[src/rtl/cla_adder.sv]
// rtl/cla_adder.sv - registered two-level carry-lookahead adder (optional subtract via CLA_SUB_EN)
module cla_adder #(
    parameter int WIDTH = 2,
    parameter int GROUP = 4
) (
    input  logic             clk,
    input  logic             rst_n,
    input  logic             in_valid,
    input  logic [WIDTH-1:0] a,
    input  logic [WIDTH-1:0] b,
    input  logic             cin,
`ifdef CLA_SUB_EN
    input  logic             sub,
`endif
    output logic             out_valid,
    output logic [WIDTH-1:0] s,
    output logic             cout,
    output logic             ovf,
    output logic             p_out,
    output logic             g_out
);

    localparam int NG = (WIDTH + GROUP - 1) / GROUP;

    logic [WIDTH-1:0] bx;
    logic             c0;
    logic [WIDTH-1:0] g;
    logic [WIDTH-1:0] p;
    logic [WIDTH:0]   c;
    logic [NG-1:0]    gg;
    logic [NG-1:0]    gp;
    logic [NG:0]      gc;
    logic             blk_g;
    logic             blk_p;

`ifdef CLA_SUB_EN
    assign bx = b ^ {WIDTH{sub}};
    assign c0 = cin ^ sub;
`else
    assign bx = b;
    assign c0 = cin;
`endif

    assign g = a & bx;
    assign p = a ^ bx;

    always_comb begin
        logic prod;
        prod  = 1'b1;
        gg    = '0;
        gp    = '1;
        gc    = '0;
        c     = '0;
        blk_g = 1'b0;
        blk_p = 1'b1;
        // group generate/propagate, independent of any carry-in
        for (int k = 0; k < NG; k++) begin
            for (int j = 0; j < GROUP; j++) begin
                if (k * GROUP + j < WIDTH) begin
                    gg[k] = g[k*GROUP+j] | (p[k*GROUP+j] & gg[k]);
                    gp[k] = gp[k] & p[k*GROUP+j];
                end
            end
        end
        // second level: every group carry-in is a flat sum of products over lower groups
        for (int k = 0; k <= NG; k++) begin
            prod = 1'b1;
            for (int m = k - 1; m >= 0; m--) begin
                gc[k] = gc[k] | (gg[m] & prod);
                prod  = prod & gp[m];
            end
            if (k == NG) begin
                blk_g = gc[k];
                blk_p = prod;
            end
            gc[k] = gc[k] | (prod & c0);
        end
        for (int k = 0; k < NG; k++) begin
            c[k*GROUP] = gc[k];
        end
        c[WIDTH] = gc[NG];
        // carries inside a group start from that group's lookahead carry-in
        for (int i = 0; i < WIDTH; i++) begin
            if (((i + 1) % GROUP != 0) && (i + 1 < WIDTH)) begin
                c[i+1] = g[i] | (p[i] & c[i]);
            end
        end
    end

    always_ff @(posedge clk) begin
        if (!rst_n) begin
            out_valid <= 1'b0;
            s         <= '0;
            cout      <= 1'b0;
            ovf       <= 1'b0;
            p_out     <= 1'b0;
            g_out     <= 1'b0;
        end else begin
            out_valid <= in_valid;
            if (in_valid) begin
                s     <= p ^ c[WIDTH-1:0];
                cout  <= c[WIDTH];
                ovf   <= c[WIDTH] ^ c[WIDTH-1];
                p_out <= blk_p;
                g_out <= blk_g;
            end
        end
    end

endmodule

[config.mk]
export PLATFORM = asap7
export DESIGN_NAME = cla_adder
export DESIGN_NICKNAME = d
export VERILOG_FILES = /design/src/rtl/cla_adder.sv
export SDC_FILE = /design/constraint.sdc
export NUM_CORES = 1
export LEC_CHECK = 0
export ABC_AREA = 1
export BUFFER_PORTS_ARGS = -buffer_cell BUFx2_ASAP7_75t_R
export CAP_MARGIN = 5
export CORE_AREA = 1 1 5.2 5.4
export CORNER = BC
export CTS_CLUSTER_DIAMETER = 50
export DETAILED_ROUTE_END_ITERATION = 10
export DIE_AREA = 0 0 6.2 6.4
export GPL_TIMING_DRIVEN = 0
export PLACE_DENSITY = 0.71
export SLEW_MARGIN = 40
export SYNTH_ARGS = -nofsm -noshare
export SYNTH_HDL_FRONTEND = slang
export SYNTH_SLANG_ARGS = --single-unit
[constraint.sdc]
# times in ps, capacitances in fF
create_clock -name clk -period 250 [get_ports clk]
set_input_delay 25 -clock clk [delete_from_list [all_inputs] [get_ports clk]]
set_output_delay 25 -clock clk [all_outputs]
set_load 2 [all_outputs]
[asap7_excerpts/config.mk]
# Some lines of asap7/config.mk
# A value set with ?= is a default, which the design's own settings replace.
export DONT_USE_CELLS          = *x1p*_ASAP7* *xp*_ASAP7*
export DONT_USE_CELLS          += SDF* ICG*
export MIN_ROUTING_LAYER       ?= M2
export MIN_CLK_ROUTING_LAYER   ?= M4
export MAX_ROUTING_LAYER       ?= M7
[asap7_excerpts/tech.lef]
# Some lines of asap7/lef/asap7_tech_1x_201209.lef
LAYER M2
  TYPE ROUTING ;
  DIRECTION HORIZONTAL ;
  WIDTH 0.018 ;
  PITCH 0.045 0.036 ;
END M2
LAYER M3
  TYPE ROUTING ;
  DIRECTION VERTICAL ;
  PITCH 0.036 ;
  WIDTH 0.018 ;
END M3
LAYER M4
  TYPE ROUTING ;
  DIRECTION HORIZONTAL ;
  PITCH 0.048 ;
  WIDTH 0.024 ;
END M4
LAYER M5
  TYPE ROUTING ;
  DIRECTION VERTICAL ;
  PITCH 0.048 ;
  WIDTH 0.024 ;
END M5
LAYER M6
  TYPE ROUTING ;
  DIRECTION HORIZONTAL ;
  PITCH 0.064 ;
  WIDTH 0.032 ;
END M6
LAYER M7
  TYPE ROUTING ;
  DIRECTION VERTICAL ;
  PITCH 0.064 ;
  WIDTH 0.032 ;
  TYPE ROUTING ;
  DIRECTION VERTICAL ;
END M7
# Some lines of asap7/lef/asap7sc7p5t_28_R_1x_220121a.lef
SITE asap7sc7p5t
  CLASS CORE ;
  SIZE 0.054 BY 0.270 ;
END asap7sc7p5t
[asap7_excerpts/setRC.tcl]
# Some lines of asap7/setRC.tcl
# kohm/um and fF/um, for estimates until the routed wires are extracted.
set_layer_rc -layer M2 -resistance 4.62311E-02 -capacitance 1.84542E-01
set_layer_rc -layer M3 -resistance 3.63251E-02 -capacitance 1.53955E-01
set_layer_rc -layer M4 -resistance 2.03083E-02 -capacitance 1.89434E-01
set_layer_rc -layer M5 -resistance 1.93005E-02 -capacitance 1.71593E-01
set_layer_rc -layer M6 -resistance 1.18619E-02 -capacitance 1.76146E-01
set_layer_rc -layer M7 -resistance 1.25311E-02 -capacitance 1.47030E-01
set_wire_rc -signal -resistance 3.23151E-02 -capacitance 1.73323E-01
set_wire_rc -clock -resistance 5.13971E-02 -capacitance 1.44549E-01
[asap7_excerpts/cells.lib]
/* Parts of the Liberty data used for synthesis and timing (excerpt, values as in the source). It
   holds, for a selection of cell families, the type with the most total area after synthesis (run
   1). It also covers part of the worst setup path after layout (run 1). Delay tables are given for
   some arcs of that path. Units and nominal conditions, the same in each file, are given once.
   Other cells, attributes and tables are omitted. */
/* asap7/lib/NLDM/asap7sc7p5t_INVBUF_RVT_FF_nldm_220122.lib.gz */
library (asap7sc7p5t_INVBUF_RVT_FF_nldm_211120) {
  delay_model : table_lookup;
  capacitive_load_unit (1,ff);
  leakage_power_unit : "1pW";
  time_unit : "1ps";
  voltage_unit : "1V";
  input_threshold_pct_fall : 50;
  input_threshold_pct_rise : 50;
  nom_temperature : 0;
  nom_voltage : 0.77;
  output_threshold_pct_fall : 50;
  output_threshold_pct_rise : 50;
  slew_lower_threshold_pct_fall : 10;
  slew_lower_threshold_pct_rise : 10;
  slew_upper_threshold_pct_fall : 90;
  slew_upper_threshold_pct_rise : 90;
  operating_conditions (PVT_0P77V_0C) {
    process : 1;
    temperature : 0;
    voltage : 0.77;
  }
  lu_table_template (delay_template_7x7_x1) {
    variable_1 : input_net_transition;
    variable_2 : total_output_net_capacitance;
  }
  cell (BUFx2_ASAP7_75t_R) {
    area : 0.0729;
    pin (Y) {
      direction : output;
      function : "A";
      timing () {
        related_pin : "A";
        timing_sense : positive_unate;
        timing_type : combinational;
        cell_fall (delay_template_7x7_x1) {
          index_1 ("5, 10, 20, 40, 80, 160, 320");
          index_2 ("1.44, 2.88, 5.76, 11.52, 23.04, 46.08, 92.16");
          values ( \
            "13.3951, 15.6055, 19.421, 26.363, 39.8217, 66.6058, 120.096", \
            "15.033, 17.2451, 21.0313, 27.9712, 41.4448, 68.2199, 121.71", \
            "18.1586, 20.3794, 24.1683, 31.066, 44.5322, 71.325, 124.821", \
            "22.9131, 25.2633, 29.1814, 36.1697, 49.6531, 76.4239, 129.922", \
            "29.5341, 32.0679, 36.0939, 43.2757, 56.7233, 83.4518, 136.725", \
            "38.7051, 41.5085, 45.8997, 53.2235, 66.7106, 93.3994, 146.873", \
            "51.8613, 55.0698, 59.9474, 67.7138, 81.4166, 108.192, 161.789" \
          );
        }
      }
    }
    pin (A) {
      direction : input;
      capacitance : 0.577042;
    }
  }
  cell (INVx1_ASAP7_75t_R) {
    area : 0.04374;
    leakage_power () {
      value : 32.6162;
    }
    pin (Y) {
      direction : output;
      function : "!A";
    }
    pin (A) {
      direction : input;
      capacitance : 0.683716;
    }
  }
}
/* asap7/lib/NLDM/asap7sc7p5t_OA_RVT_FF_nldm_211120.lib.gz */
library (asap7sc7p5t_OA_RVT_FF_nldm_211120) {
  cell (OA21x2_ASAP7_75t_R) {
    area : 0.10206;
    leakage_power () {
      value : 118.393;
    }
    pin (Y) {
      direction : output;
      function : "(A1 * B) + (A2 * B)";
    }
    pin (A1) {
      direction : input;
      capacitance : 0.618357;
    }
    pin (A2) {
      direction : input;
      capacitance : 0.64849;
    }
    pin (B) {
      direction : input;
      capacitance : 0.636321;
    }
  }
}
/* asap7/lib/NLDM/asap7sc7p5t_SIMPLE_RVT_FF_nldm_211120.lib.gz */
library (asap7sc7p5t_SIMPLE_RVT_FF_nldm_250407) {
  cell (NAND2x1_ASAP7_75t_R) {
    area : 0.08748;
    cell_leakage_power : 73.0228;
    leakage_power () {
      value : 73.0228;
    }
    pin (Y) {
      direction : output;
      function : "(!A) + (!B)";
    }
    pin (A) {
      direction : input;
      capacitance : 1.07898;
    }
    pin (B) {
      direction : input;
      capacitance : 1.08055;
    }
  }
}
/* asap7/lib/NLDM/asap7sc7p5t_SEQ_RVT_FF_nldm_220123.lib */
library (asap7sc7p5t_SEQ_RVT_FF_nldm_220123) {
  lu_table_template (delay_template_7x7) {
    variable_1 : input_net_transition;
    variable_2 : total_output_net_capacitance;
  }
  cell (DFFHQNx1_ASAP7_75t_R) {
    area : 0.2916;
    leakage_power () {
      value : 150.698;
    }
    pin (QN) {
      direction : output;
      function : "IQN";
      timing () {
        related_pin : "CLK";
        timing_sense : non_unate;
        timing_type : rising_edge;
        cell_rise (delay_template_7x7) {
          index_1 ("5, 10, 20, 40, 80, 160, 320");
          index_2 ("0.72, 1.44, 2.88, 5.76, 11.52, 23.04, 46.08");
          values ( \
            "33.7549, 37.0862, 42.5329, 51.6495, 67.6078, 98.0141, 158.312", \
            "35.3278, 38.6193, 44.0722, 53.2093, 69.1807, 99.5755, 159.863", \
            "37.8917, 41.225, 46.6707, 55.7888, 71.7458, 102.15, 162.447", \
            "41.5975, 44.9369, 50.3807, 59.4977, 75.4545, 105.863, 166.15", \
            "46.4214, 49.7606, 55.2055, 64.3239, 80.2705, 110.691, 170.977", \
            "52.6827, 56.0193, 61.4665, 70.5944, 86.5556, 116.977, 177.287", \
            "60.1412, 63.481, 68.9239, 78.0464, 94.0076, 124.42, 184.711" \
          );
        }
      }
    }
    pin (CLK) {
      direction : input;
      capacitance : 0.52201;
    }
    pin (D) {
      direction : input;
      capacitance : 0.62135;
    }
    ff (IQN,IQNN) {
      clocked_on : "CLK";
      next_state : "!D";
    }
  }
}
**Use of the excerpt's cells after synthesis (run 1)**

Cells by type:

| library cell | number | total area (sq um) |
|---|---|---|
| DFFHQNx1 | 7 | 2.041 |
| OA21x2 | 5 | 0.510 |
| INVx1 | 9 | 0.394 |
| NAND2x1 | 4 | 0.350 |
| other types (14) | 24 | 2.595 |
| total | 49 | 5.890 |

**Worst setup path after layout (run 1), arc by arc**

With extracted wires. A load is pins plus wire; the timer also models wire resistance, so a delay can differ from the table's value at that load.

- Path kind: register to output
- Clock arrival at the launching flip-flop: 27.3 ps

Arc by arc:

| library cell | pins | edges | input wire delay (ps) | input transition (ps) | fanout | output load (fF) | arc delay (ps) | output arrival (ps) |
|---|---|---|---|---|---|---|---|---|
| DFFHQNx1 | CLK to QN | rise to rise | 0.0 | 11.4 | 2 | 1.93 | 40.8 | 68.1 |
| INVx1 | A to Y | rise to fall | 0.1 | 20.4 | 1 | 0.61 | 7.0 | 75.2 |
| BUFx2 | A to Y | fall to fall | 0.0 | 8.0 | 1 | 2.14 | 15.4 | 90.6 |

- Data arrival time: 90.8 ps
- Required time: 225.0 ps
- Path slack: 134.2 ps

==> results.md, run 1 <==
- Final Critical Period: 116 ps
- Reg2Reg Setup Slack: 169 ps
- Worst setup SP type: register
- Slowest Stage Delay on Critical Path: 41 ps
- WP data arrival: 91 ps
- GRT overflow: 0
- Final Hold Viols: 0
- VDD IR max: just under 4 mV
- CTS Root Cell: BUFx2
- GR Util M3: 5.30%
- Cts hold-fix bufs: 0
- Vias/cell: just over 4
- Die area: 39.7 um^2
- Netlist Area Pre-Place: 5.89 um^2
- Post-CTS resize count: 0
- Ports: 15
- Clock Latency Late Sink: about 27 ps
- WP buf/inv: 2
- Max Transition Viols Final: 0
- Clock Skew: 0 ps
- Core area: 18.0 um^2
- Setup CP Type: reg -> out
- Share of cells above drive strength 1: 50.0%
- DRC errors left: 0
- Ys async rst share: 0%
- CP Capture Type: output pin
- Max clock buf depth: 2
- Inserted Clock Buffers: 3
- CP startpoint: p_out
- Routed Antenna Nets: 0
- CP cell instances: INVx1 -> BUFx2
- Fillers: slightly above 100
- Net Sw Frac: 28.6%
- WL/cell: 0.898 um
- Worst min-delay path class: in -> reg
- H-tree lvl count: 1
- Gr usage total: under 10%
- Synthesized Nets: 58
- Final setup TNS: 0 ps
- Most frequent cells after synthesis: INVx1 (9), DFFHQNx1 (7), OA21x2 (5)
- Worst r2r src: s[0]
- FP Rows: 16
- CP max FO: 2
- Final worst slack: 134 ps
- Gpl congestion: 0.457
- Post-DP HPWL: 74.2 um
- Cell Int Power: 0.0827 mW
- Global-route wire length before repair: 151 um
- Fin crit share: 46.3%
- Leakage power: roughly 4.5 nW
- DIE HEIGHT: 6.40 um
- Largest net degree at the start of global routing: 7
- Area contributors post-synth: DFFHQNx1 (35%), OA21x2 (8.7%), INVx1 (6.7%)
- Switching Power: between 0.03 and 0.04 mW
- Flops & latches, synth: 7
- Clk sinks: 7
- WP data required: between 200 and 250 ps
- Hold Startpoint: in_valid
- TritonCTS clock tree: built
- Sequential fraction of the synthesis area: 34.7%
- Post-CTS Setup Inserts: 0
- Multi-input logic area: 2.93 um^2
- Reg power frac: 41.0%
- Yosys warns: 1
- Power Density: roughly 14000 nW/um^2
- FF+latch area: a little over 2 um^2
- Clock share of power: 31.8%
- Global routing M4 resource utilization: 2.50%
- Ant diodes: 0
- Maxcap violations: 0
- Register clock-pin slew on the reported worst setup and hold paths: between 10 and 15 ps
- Design Power: 0.116 mW
- Final core occ: 44.9%
- Avg Cell Area, Syn: 0.120 um^2
- WL final: between 80 and 90 um
- Share of the synthesized area in the top cell type: ~35%
- Post-Place Setup Slack: 114 ps
- Area Growth Syn to Fin: 36.9%
- Top Usage Layer GRT: M2
- Final net count: 76
- Slew margin rel.: ~83%
- Vias in the first global route: 405
- Synth area leader: DFFHQNx1
- Starting DRC count in detailed routing: 2
- DR vias: 401
- Combinational Power Share: 27.1%
- PortBufs: 13
- Ys flop type: DFFHQNx1
- Count leader, synth: INVx1
- Critical-path top delay cell: DFFHQNx1
- Family with the most delay on the worst path: flip-flops
- Post-Synthesis Cells: 49
- RSZ-0062 raised after global routing: no
- Global routing M2 resource utilization: 5.65%
- F_max: roughly 8600 MHz
- Outcome: finished clean
- Worst-Margin Slew: 54.7 ps
- Die width: 6.20 um
- Synth cell types: 18
- Setup violators final: 0
- Pre-Repair DR Iteration Count: 2
- Initial Util: 32.8%
## power by group through the flow
| stage | Sequential [mW] | Clock (mW) | Combinational [mW] |
|---|---|---|---|
| after floorplan | 0.0486 | 0 | 0.0231 |
| after global placement | 0.0487 | 0 | 0.0315 |
| after detailed placement | 0.0487 | 0 | 0.0316 |
| after CTS | 0.0476 | 0.0370 | 0.0317 |
| after global routing | 0.0477 | 0.0383 | 0.0330 |
| final | 0.0475 | 0.0369 | 0.0314 |
## through the flow
step,instance area [um^2],hold slack (ps),cells
final,8.06,4.29,98
after global routing,8.06,4.59,98
after CTS,8.06,4.66,98
after detailed placement,7.77,34.5,94
after global placement,7.77,34.6,94
after floorplan,5.89,27.3,49
## cells in the final DEF, fill, tap and decap left out, drive strengths merged, types with 2 or more instances in the layout
cell,netlist,final
XOR2,2,2
AO21,2,2
BUF,1,18
NAND2,5,5
INV,15,15
NOR2,3,3
DFFHQN,7,7
OA21,5,5
AND2,3,3
AOI21,2,2
## final timing paths
check | endpoint | cells after the start
min reg2reg | cout | 3
max reg2reg | s[0] | 3
min | ovf | 2
max | p_out | 2
## worst register-to-register path: stages (launching register included)
cell and delay [ps]:
DFFHQNx1 34, INVx1 9, OA21x2 17, OA21x2 15
## logic make-up (layout without fill, tap and decap cells)
family          count (synthesis)  after routing  synth area share [%]
compound gates                 12             12                  22.0
xor+xnor                        2              2                  5.94
fa+ha+maj                       1              1                  3.47
buf+inv                        16             33                  15.6
flops                           7              7                  34.7
simple gates                   11             11                  18.3
## sequential cells by signal, summed over array words and instances, names as in the netlist
signal and cells:
cout 1, g_out 1, out_valid 1, ovf 1, p_out 1, s 2
## per-layer routing
metal	vias up	wire length, um
M7	-	0
M6	0	0
M5	0	4
M4	5	11
M3	19	37
M2	204	33
M1	173	-
## area by class of cell
type | instances | area share (%)
Timing Repair Buffer | 13 | 11.8
Inverter | 15 | 9.58
Buffer | 1 | 1.81
Multi-Input combinational cell | 26 | 36.3
Clock buffer | 4 | 3.62
Tap cell | 32 | 11.6
Sequential cell | 7 | 25.3
No activity file was read; power rests on OpenSTA's default activity.
==> inputs of run 2 (changes only) <==
- clock period: 250 -> 120 ps (I/O delays scaled with it)
==> run 2 against run 1 <==
  * Wire length decreased by 1.1%
  * Die area unchanged
  * Clock power is 110% higher
  * Critical path type unchanged
==> results.md, run 2 (same netlist as run 1, synthesis figures left out) <==
- Cell Int Power: 0.173 mW (+110%)
- WP data arrival: 91 ps (about the same)
- Share of cells above drive strength 1: 50.7% (+0.75 points)
- Clk sinks: 7 (unchanged)
- Initial Util: 32.8% (unchanged)
- Register name with the most flops: s
- RSZ-0062 raised after global routing: no
- Worst-Margin Slew: 54.7 ps (unchanged)
- Setup CP Type: reg -> out
- Outcome: finished clean
- Reg power frac: 40.9% (about the same)
- Routed wl M3: 38 um (+2.7%)
- Routed Antenna Nets: 0 (unchanged)
- Placed Instances: 94 (unchanged)
- Area Growth Syn to Fin: 38.1%
- Power Density: 29800 nW/um^2 (+110%)
- Die width: 6.20 um (unchanged)
- Final Critical Period: 103 ps
- DR vias: 407 (+1.5%)
- Max reg flops: 2 (unchanged)
- DIE HEIGHT: 6.40 um (unchanged)
- Worst hold margin: 3.96 ps (-0.332 ps)
- PortBufs: 13 (unchanged)
- F_max: about 9700 MHz
- Global-route wire length before repair: 153 um (+1.3%)
- CP max FO: 2 (unchanged)
- Vias/cell: 4.11 (+0.47%)
- Ant diodes: 0 (unchanged)
- FP Rows: 16 (unchanged)
- Leakage power: 4.55 nW (+0.97%)
- CTS Root Cell: BUFx2
- Slowest Stage Delay on Critical Path: 41 ps (about the same)
- Max Transition Viols Final: 0 (unchanged)
- Final net count: 77 (+1.3%)
- Worst setup SP type: register
- Fin crit share: 85.8%
- Highest routed layer: M5
- CP Capture Type: output pin
- Gr usage total: 3.18% (+0.038 points)
- DRC errors left: 0 (unchanged)
- Post-route cell area: 8.14 um^2 (+0.90%)
- Register clock-pin slew on the reported worst setup and hold paths: 12 ps (about the same)
- GRT overflow: 0 (unchanged)
- Clock share of power: 31.7% (about the same)
- Switching Power: 0.0694 mW (+110%)
- Worst min-delay path class: in -> reg
- Most common cell after layout, fill and taps aside: BUFx2
- TritonCTS clock tree: built
- Setup violators final: 0 (unchanged)
- Final Hold Viols: 0 (unchanged)
- Largest net degree at the start of global routing: 7 (unchanged)
- Max clock buf depth: 2 (unchanged)
- WP buf/inv: 2 (unchanged)
- Family with the most delay on the worst path: flip-flops
- WL/cell: 0.879 um (-2.1%)
- Wl on M2: 33 um (unchanged)
- VDD IR max: 8.01 mV (+110%)
- Die area: 39.7 um^2 (unchanged)
- Maxcap violations: 0 (unchanged)
- Vias in the first global route: 411 (+1.5%)
- CP cell instances: INVx1 -> BUFx2
- H-tree lvl count: 1 (unchanged)
- Combinational Power Share: 27.4% (+0.3 points)
- Slew margin rel.: 82.9% (unchanged)
- Clock Skew: 0 ps (unchanged)
- M4 wire len: 11 um (unchanged)
- Post-CTS resize count: 0 (unchanged)
- WP data required: 108 ps (-117 ps)
- Post-DP HPWL: 74.2 um (unchanged)
- WL final: 87 um (-1.1%)
- Ports: 15 (unchanged)
- Core area: 18.0 um^2 (unchanged)
- Inserted Clock Buffers: 3 (unchanged)
- Critical-path top delay cell: DFFHQNx1
- Fillers: 104 (+2.0%)
- Pre-Repair DR Iteration Count: 2 (unchanged)
- Starting DRC count in detailed routing: 2 (unchanged)
- Gpl congestion: 0.457 (unchanged)
- Area of placed instances: 7.77 um^2 (unchanged)
- Final core occ: 45.3% (+0.41 points)
- Most frequent cells in the layout: BUFx2 (18), INVx1 (9), DFFHQNx1 (7), OA21x2 (5)
- Clock Latency Late Sink: 27 ps (about the same)
- Fin cells: 99 (+1.0%)
- Net Sw Frac: 28.6% (+0.034 points)
## run 2: repair_timing
action | 4_1_cts | 5_1_grt
setup buffers | 0 | 0
hold buffers | 1 | 0
hold endpoints to repair | 1 | 0
## run 2: layout make-up
cell class                      count  area (um^2)  area share [%]
Buffer                              1        0.146            1.79
Clock buffer                        4        0.292            3.58
Inverter                           15        0.773            9.50
Multi-Input combinational cell     26         2.93            36.0
Sequential cell                     7         2.04            25.1
Tap cell                           32        0.933            11.5
Timing Repair Buffer               14         1.02            12.5
## run 2: metrics by stage
stage	total power [mW]	setup WS (ps)	setup TNS [ps]
2_1_floorplan	0.149	19.7	0
3_3_place_gp	0.167	-2.33	-2.33
3_5_place_dp	0.167	-2.81	-2.81
4_1_cts	0.243	17.0	0
5_1_grt	0.249	13.8	0
6_report	0.242	17.0	0
## run 2: metal layers
| layer | track usage [%] | vias up |
|---|---|---|
| M1 | - | 175 |
| M2 | 5.75 | 210 |
| M3 | 5.38 | 17 |
| M4 | 2.50 | 5 |
| M5 | 2.38 | 0 |
| M6 | 0 | 0 |
| M7 | 0 | - |
## run 2: worst reg2reg max path, stage by stage (launching register included)
cell,delay (ps)
DFFHQNx1,34
INVx1,9
OA21x2,17
OA21x2,15
## run 2: final timing paths
check | start | end | slack (ps) | depth (start not counted)
worst max-delay path | p_out | p_out | 17 | 2
worst min-delay path | in_valid | ovf | 4 | 3
worst max register to register | s[0] | s[0] | 38 | 3
worst min register to register | cout | cout | 46 | 3
## run 2: power groups by stage
stage | sequential, mW | combinational, mW | clock, mW
after floorplan | 0.101 | 0.0481 | 0
after global placement | 0.101 | 0.0656 | 0
after detailed placement | 0.101 | 0.0659 | 0
after CTS | 0.0991 | 0.0670 | 0.0771
after global routing | 0.0994 | 0.0697 | 0.0798
final | 0.0990 | 0.0663 | 0.0768
==> inputs of run 3 (changes only) <==
--- a/config.mk
+++ b/config.mk
@@ -15,3 +15,3 @@
 export DIE_AREA = 0 0 6.2 6.4
-export GPL_TIMING_DRIVEN = 0
+export GPL_TIMING_DRIVEN = 1
 export PLACE_DENSITY = 0.71
==> constraint.sdc (replaced) <==
# times in ps, capacitances in fF
create_clock -name clk -period 120 [get_ports clk]
set_input_delay 6 -clock clk [delete_from_list [all_inputs] [get_ports clk]]
set_output_delay 6 -clock clk [all_outputs]
set_load 2 [all_outputs]
==> run 3 against run 2 <==
  * Sequential power about the same
  * Count of clock-buffer cells in the layout unchanged
  * Critical path type unchanged
  * Non-clock buffer count up 2
  * Utilization up 0.49 points
  * Clock power about the same
  * Largest cell class unchanged
  * Sequential cell count unchanged
  * Combinational power up 0.9%
  * Setup slack better by 6.1 ps
  * Highest routed layer unchanged
  * Global-route usage up 0.17 points
  * Cell count up 2.0%
==> results.md, run 3 (same netlist as run 1, synthesis figures left out) <==
- Outcome: finished clean
- Core area: 18.0 um^2 (unchanged)
- Vias in the first global route: 433 (+5.4%)
- DIE HEIGHT: 6.40 um (unchanged)
- Gpl congestion: 0.457 (unchanged)
- Largest net degree at the start of global routing: 7 (unchanged)
- Post-DP HPWL: 78.7 um (+6.1%)
- Final Critical Period: 96.9 ps (-6.08 ps)
- WL final: 91 um (+4.6%)
- Max clock buf depth: 2 (unchanged)
- DRC errors left: 0 (unchanged)
- Most common cell after layout, fill and taps aside: BUFx2
- WP data required: 114 ps (+6 ps)
- Area of placed instances: 7.79 um^2 (+0.19%)
- CTS Root Cell: BUFx2
- PortBufs: 14 (+1)
- Cts hold-fix bufs: 2 (+1)
- Die width: 6.20 um (unchanged)
- Fillers: 95 (-8.7%)
- Design Power: 0.243 mW (+0.26%)
- Setup violators final: 0 (unchanged)
- Die area: 39.7 um^2 (unchanged)
- GRT overflow: 0 (unchanged)
- Post-CTS resize count: 0 (unchanged)
- Global-route wire length before repair: 160 um (+4.6%)
- H-tree lvl count: 1 (unchanged)
- RSZ-0062 raised after global routing: no
- WL/cell: 0.901 um (+2.5%)
- Worst min-delay path class: in -> reg
- Final setup TNS: 0 ps (unchanged)
- Most frequent cells in the layout: BUFx2 (20), INVx1 (9), DFFHQNx1 (7), OA21x2 (5)
- F_max: 10300 MHz (+6.3%)
- Worst-Margin Slew: 53.8 ps (-0.919 ps)
- M4 wire len: 11 um (unchanged)
- Routed wl M3: 40 um (+5.3%)
- Power Density: 29500 nW/um^2 (-0.81%)
- Inserted Clock Buffers: 3 (unchanged)
- Maxcap violations: 0 (unchanged)
- Ant diodes: 0 (unchanged)
- Leakage power: 4.57 nW (+0.48%)
- Register clock-pin slew on the reported worst setup and hold paths: 11 ps (about the same)
- Ports: 15 (unchanged)
- Vias/cell: 4.06 (-1.3%)
- CP Capture Type: output pin
- Clk sinks: 7 (unchanged)
- Final net count: 79 (+2.6%)
- Post-route cell area: 8.22 um^2 (+1.1%)
- Starting DRC count in detailed routing: 8 (+6)
- FP Rows: 16 (unchanged)
- Max Transition Viols Final: 0 (unchanged)
- Initial Util: 32.8% (unchanged)
- WP data arrival: 91 ps (about the same)
- Final Hold Viols: 0 (unchanged)
- Area Growth Syn to Fin: 39.6%
- Post-CTS Setup Inserts: 0 (unchanged)
- FF+latch area: 2.04 um^2 (unchanged)
- Final core occ: 45.8% (+0.49 points)
- Worst setup SP type: register
- DR vias: 410 (+0.74%)
- Worst hold margin: 4.33 ps (+0.375 ps)
- Multi-input logic area: 2.93 um^2 (unchanged)
- TritonCTS clock tree: built
- Clock Skew: 0 ps (unchanged)
- Wl on M2: 34 um (+3.0%)
- CP max FO: 2 (unchanged)
- Max reg flops: 2 (unchanged)
- Routed Antenna Nets: 0 (unchanged)
- Share of cells above drive strength 1: 52.2% (+1.4 points)
- VDD IR max: 7.52 mV (-6.1%)
- Slew margin rel.: 83.2% (+0.29 points)
- Fin crit share: 80.7% (-5.1 points)
- Gr usage total: 3.35% (+0.17 points)
- Clock Latency Late Sink: 27 ps (about the same)
- Setup CP Type: reg -> out
- Pre-Repair DR Iteration Count: 2 (unchanged)
- Register name with the most flops: s
## run 3: layer usage
layer  GRT usage [%]  vias up  share of wire (%)
M7                 0        -                  0
M6                 0        0                  0
M5              2.16        0                4.4
M4              2.16        7                 12
M3              5.86       23                 44
M2              6.58      200                 37
M1                 -      180                  -
## run 3: worst max-delay path, cell delays in order, from the launching register on
cell,delay (ps)
DFFHQNx1,41
INVx1,7
BUFx2,15
## run 3: where the power goes
| group | internal (mW) | switching [mW] |
|---|---|---|
| clock network | 0.0439 | 0.0329 |
| logic | 0.0327 | 0.0343 |
| registers | 0.0965 | 0.00248 |
| total | 0.173 | 0.0696 |
## run 3: layout make-up
type,instances,share of cell area [%]
tap,32,11.3
timing repair buffer,17,15.2
clock buffer,4,3.55
inverter,15,9.40
multi-input combinational,26,35.6
sequential,7,24.8
## run 3: path summary, 6_finish.rpt
check,start,endpoint,slack (ps),depth (start not counted)
worst max-delay path,p_out,p_out,23,2
worst max register to register,s[0],s[0],39,3
worst min register to register,ovf,ovf,46,2
worst min-delay path,in_valid,ovf,4,3
## run 3: metrics by stage
| stage | setup WS (ps) | std cells |
|---|---|---|
| detailed placement | 5.10 | 95 |
| floorplan | 25.7 | 49 |
| global placement | 6.33 | 95 |
| global route | 19.0 | 101 |
| CTS | 22.7 | 101 |
| finish | 23.1 | 101 |
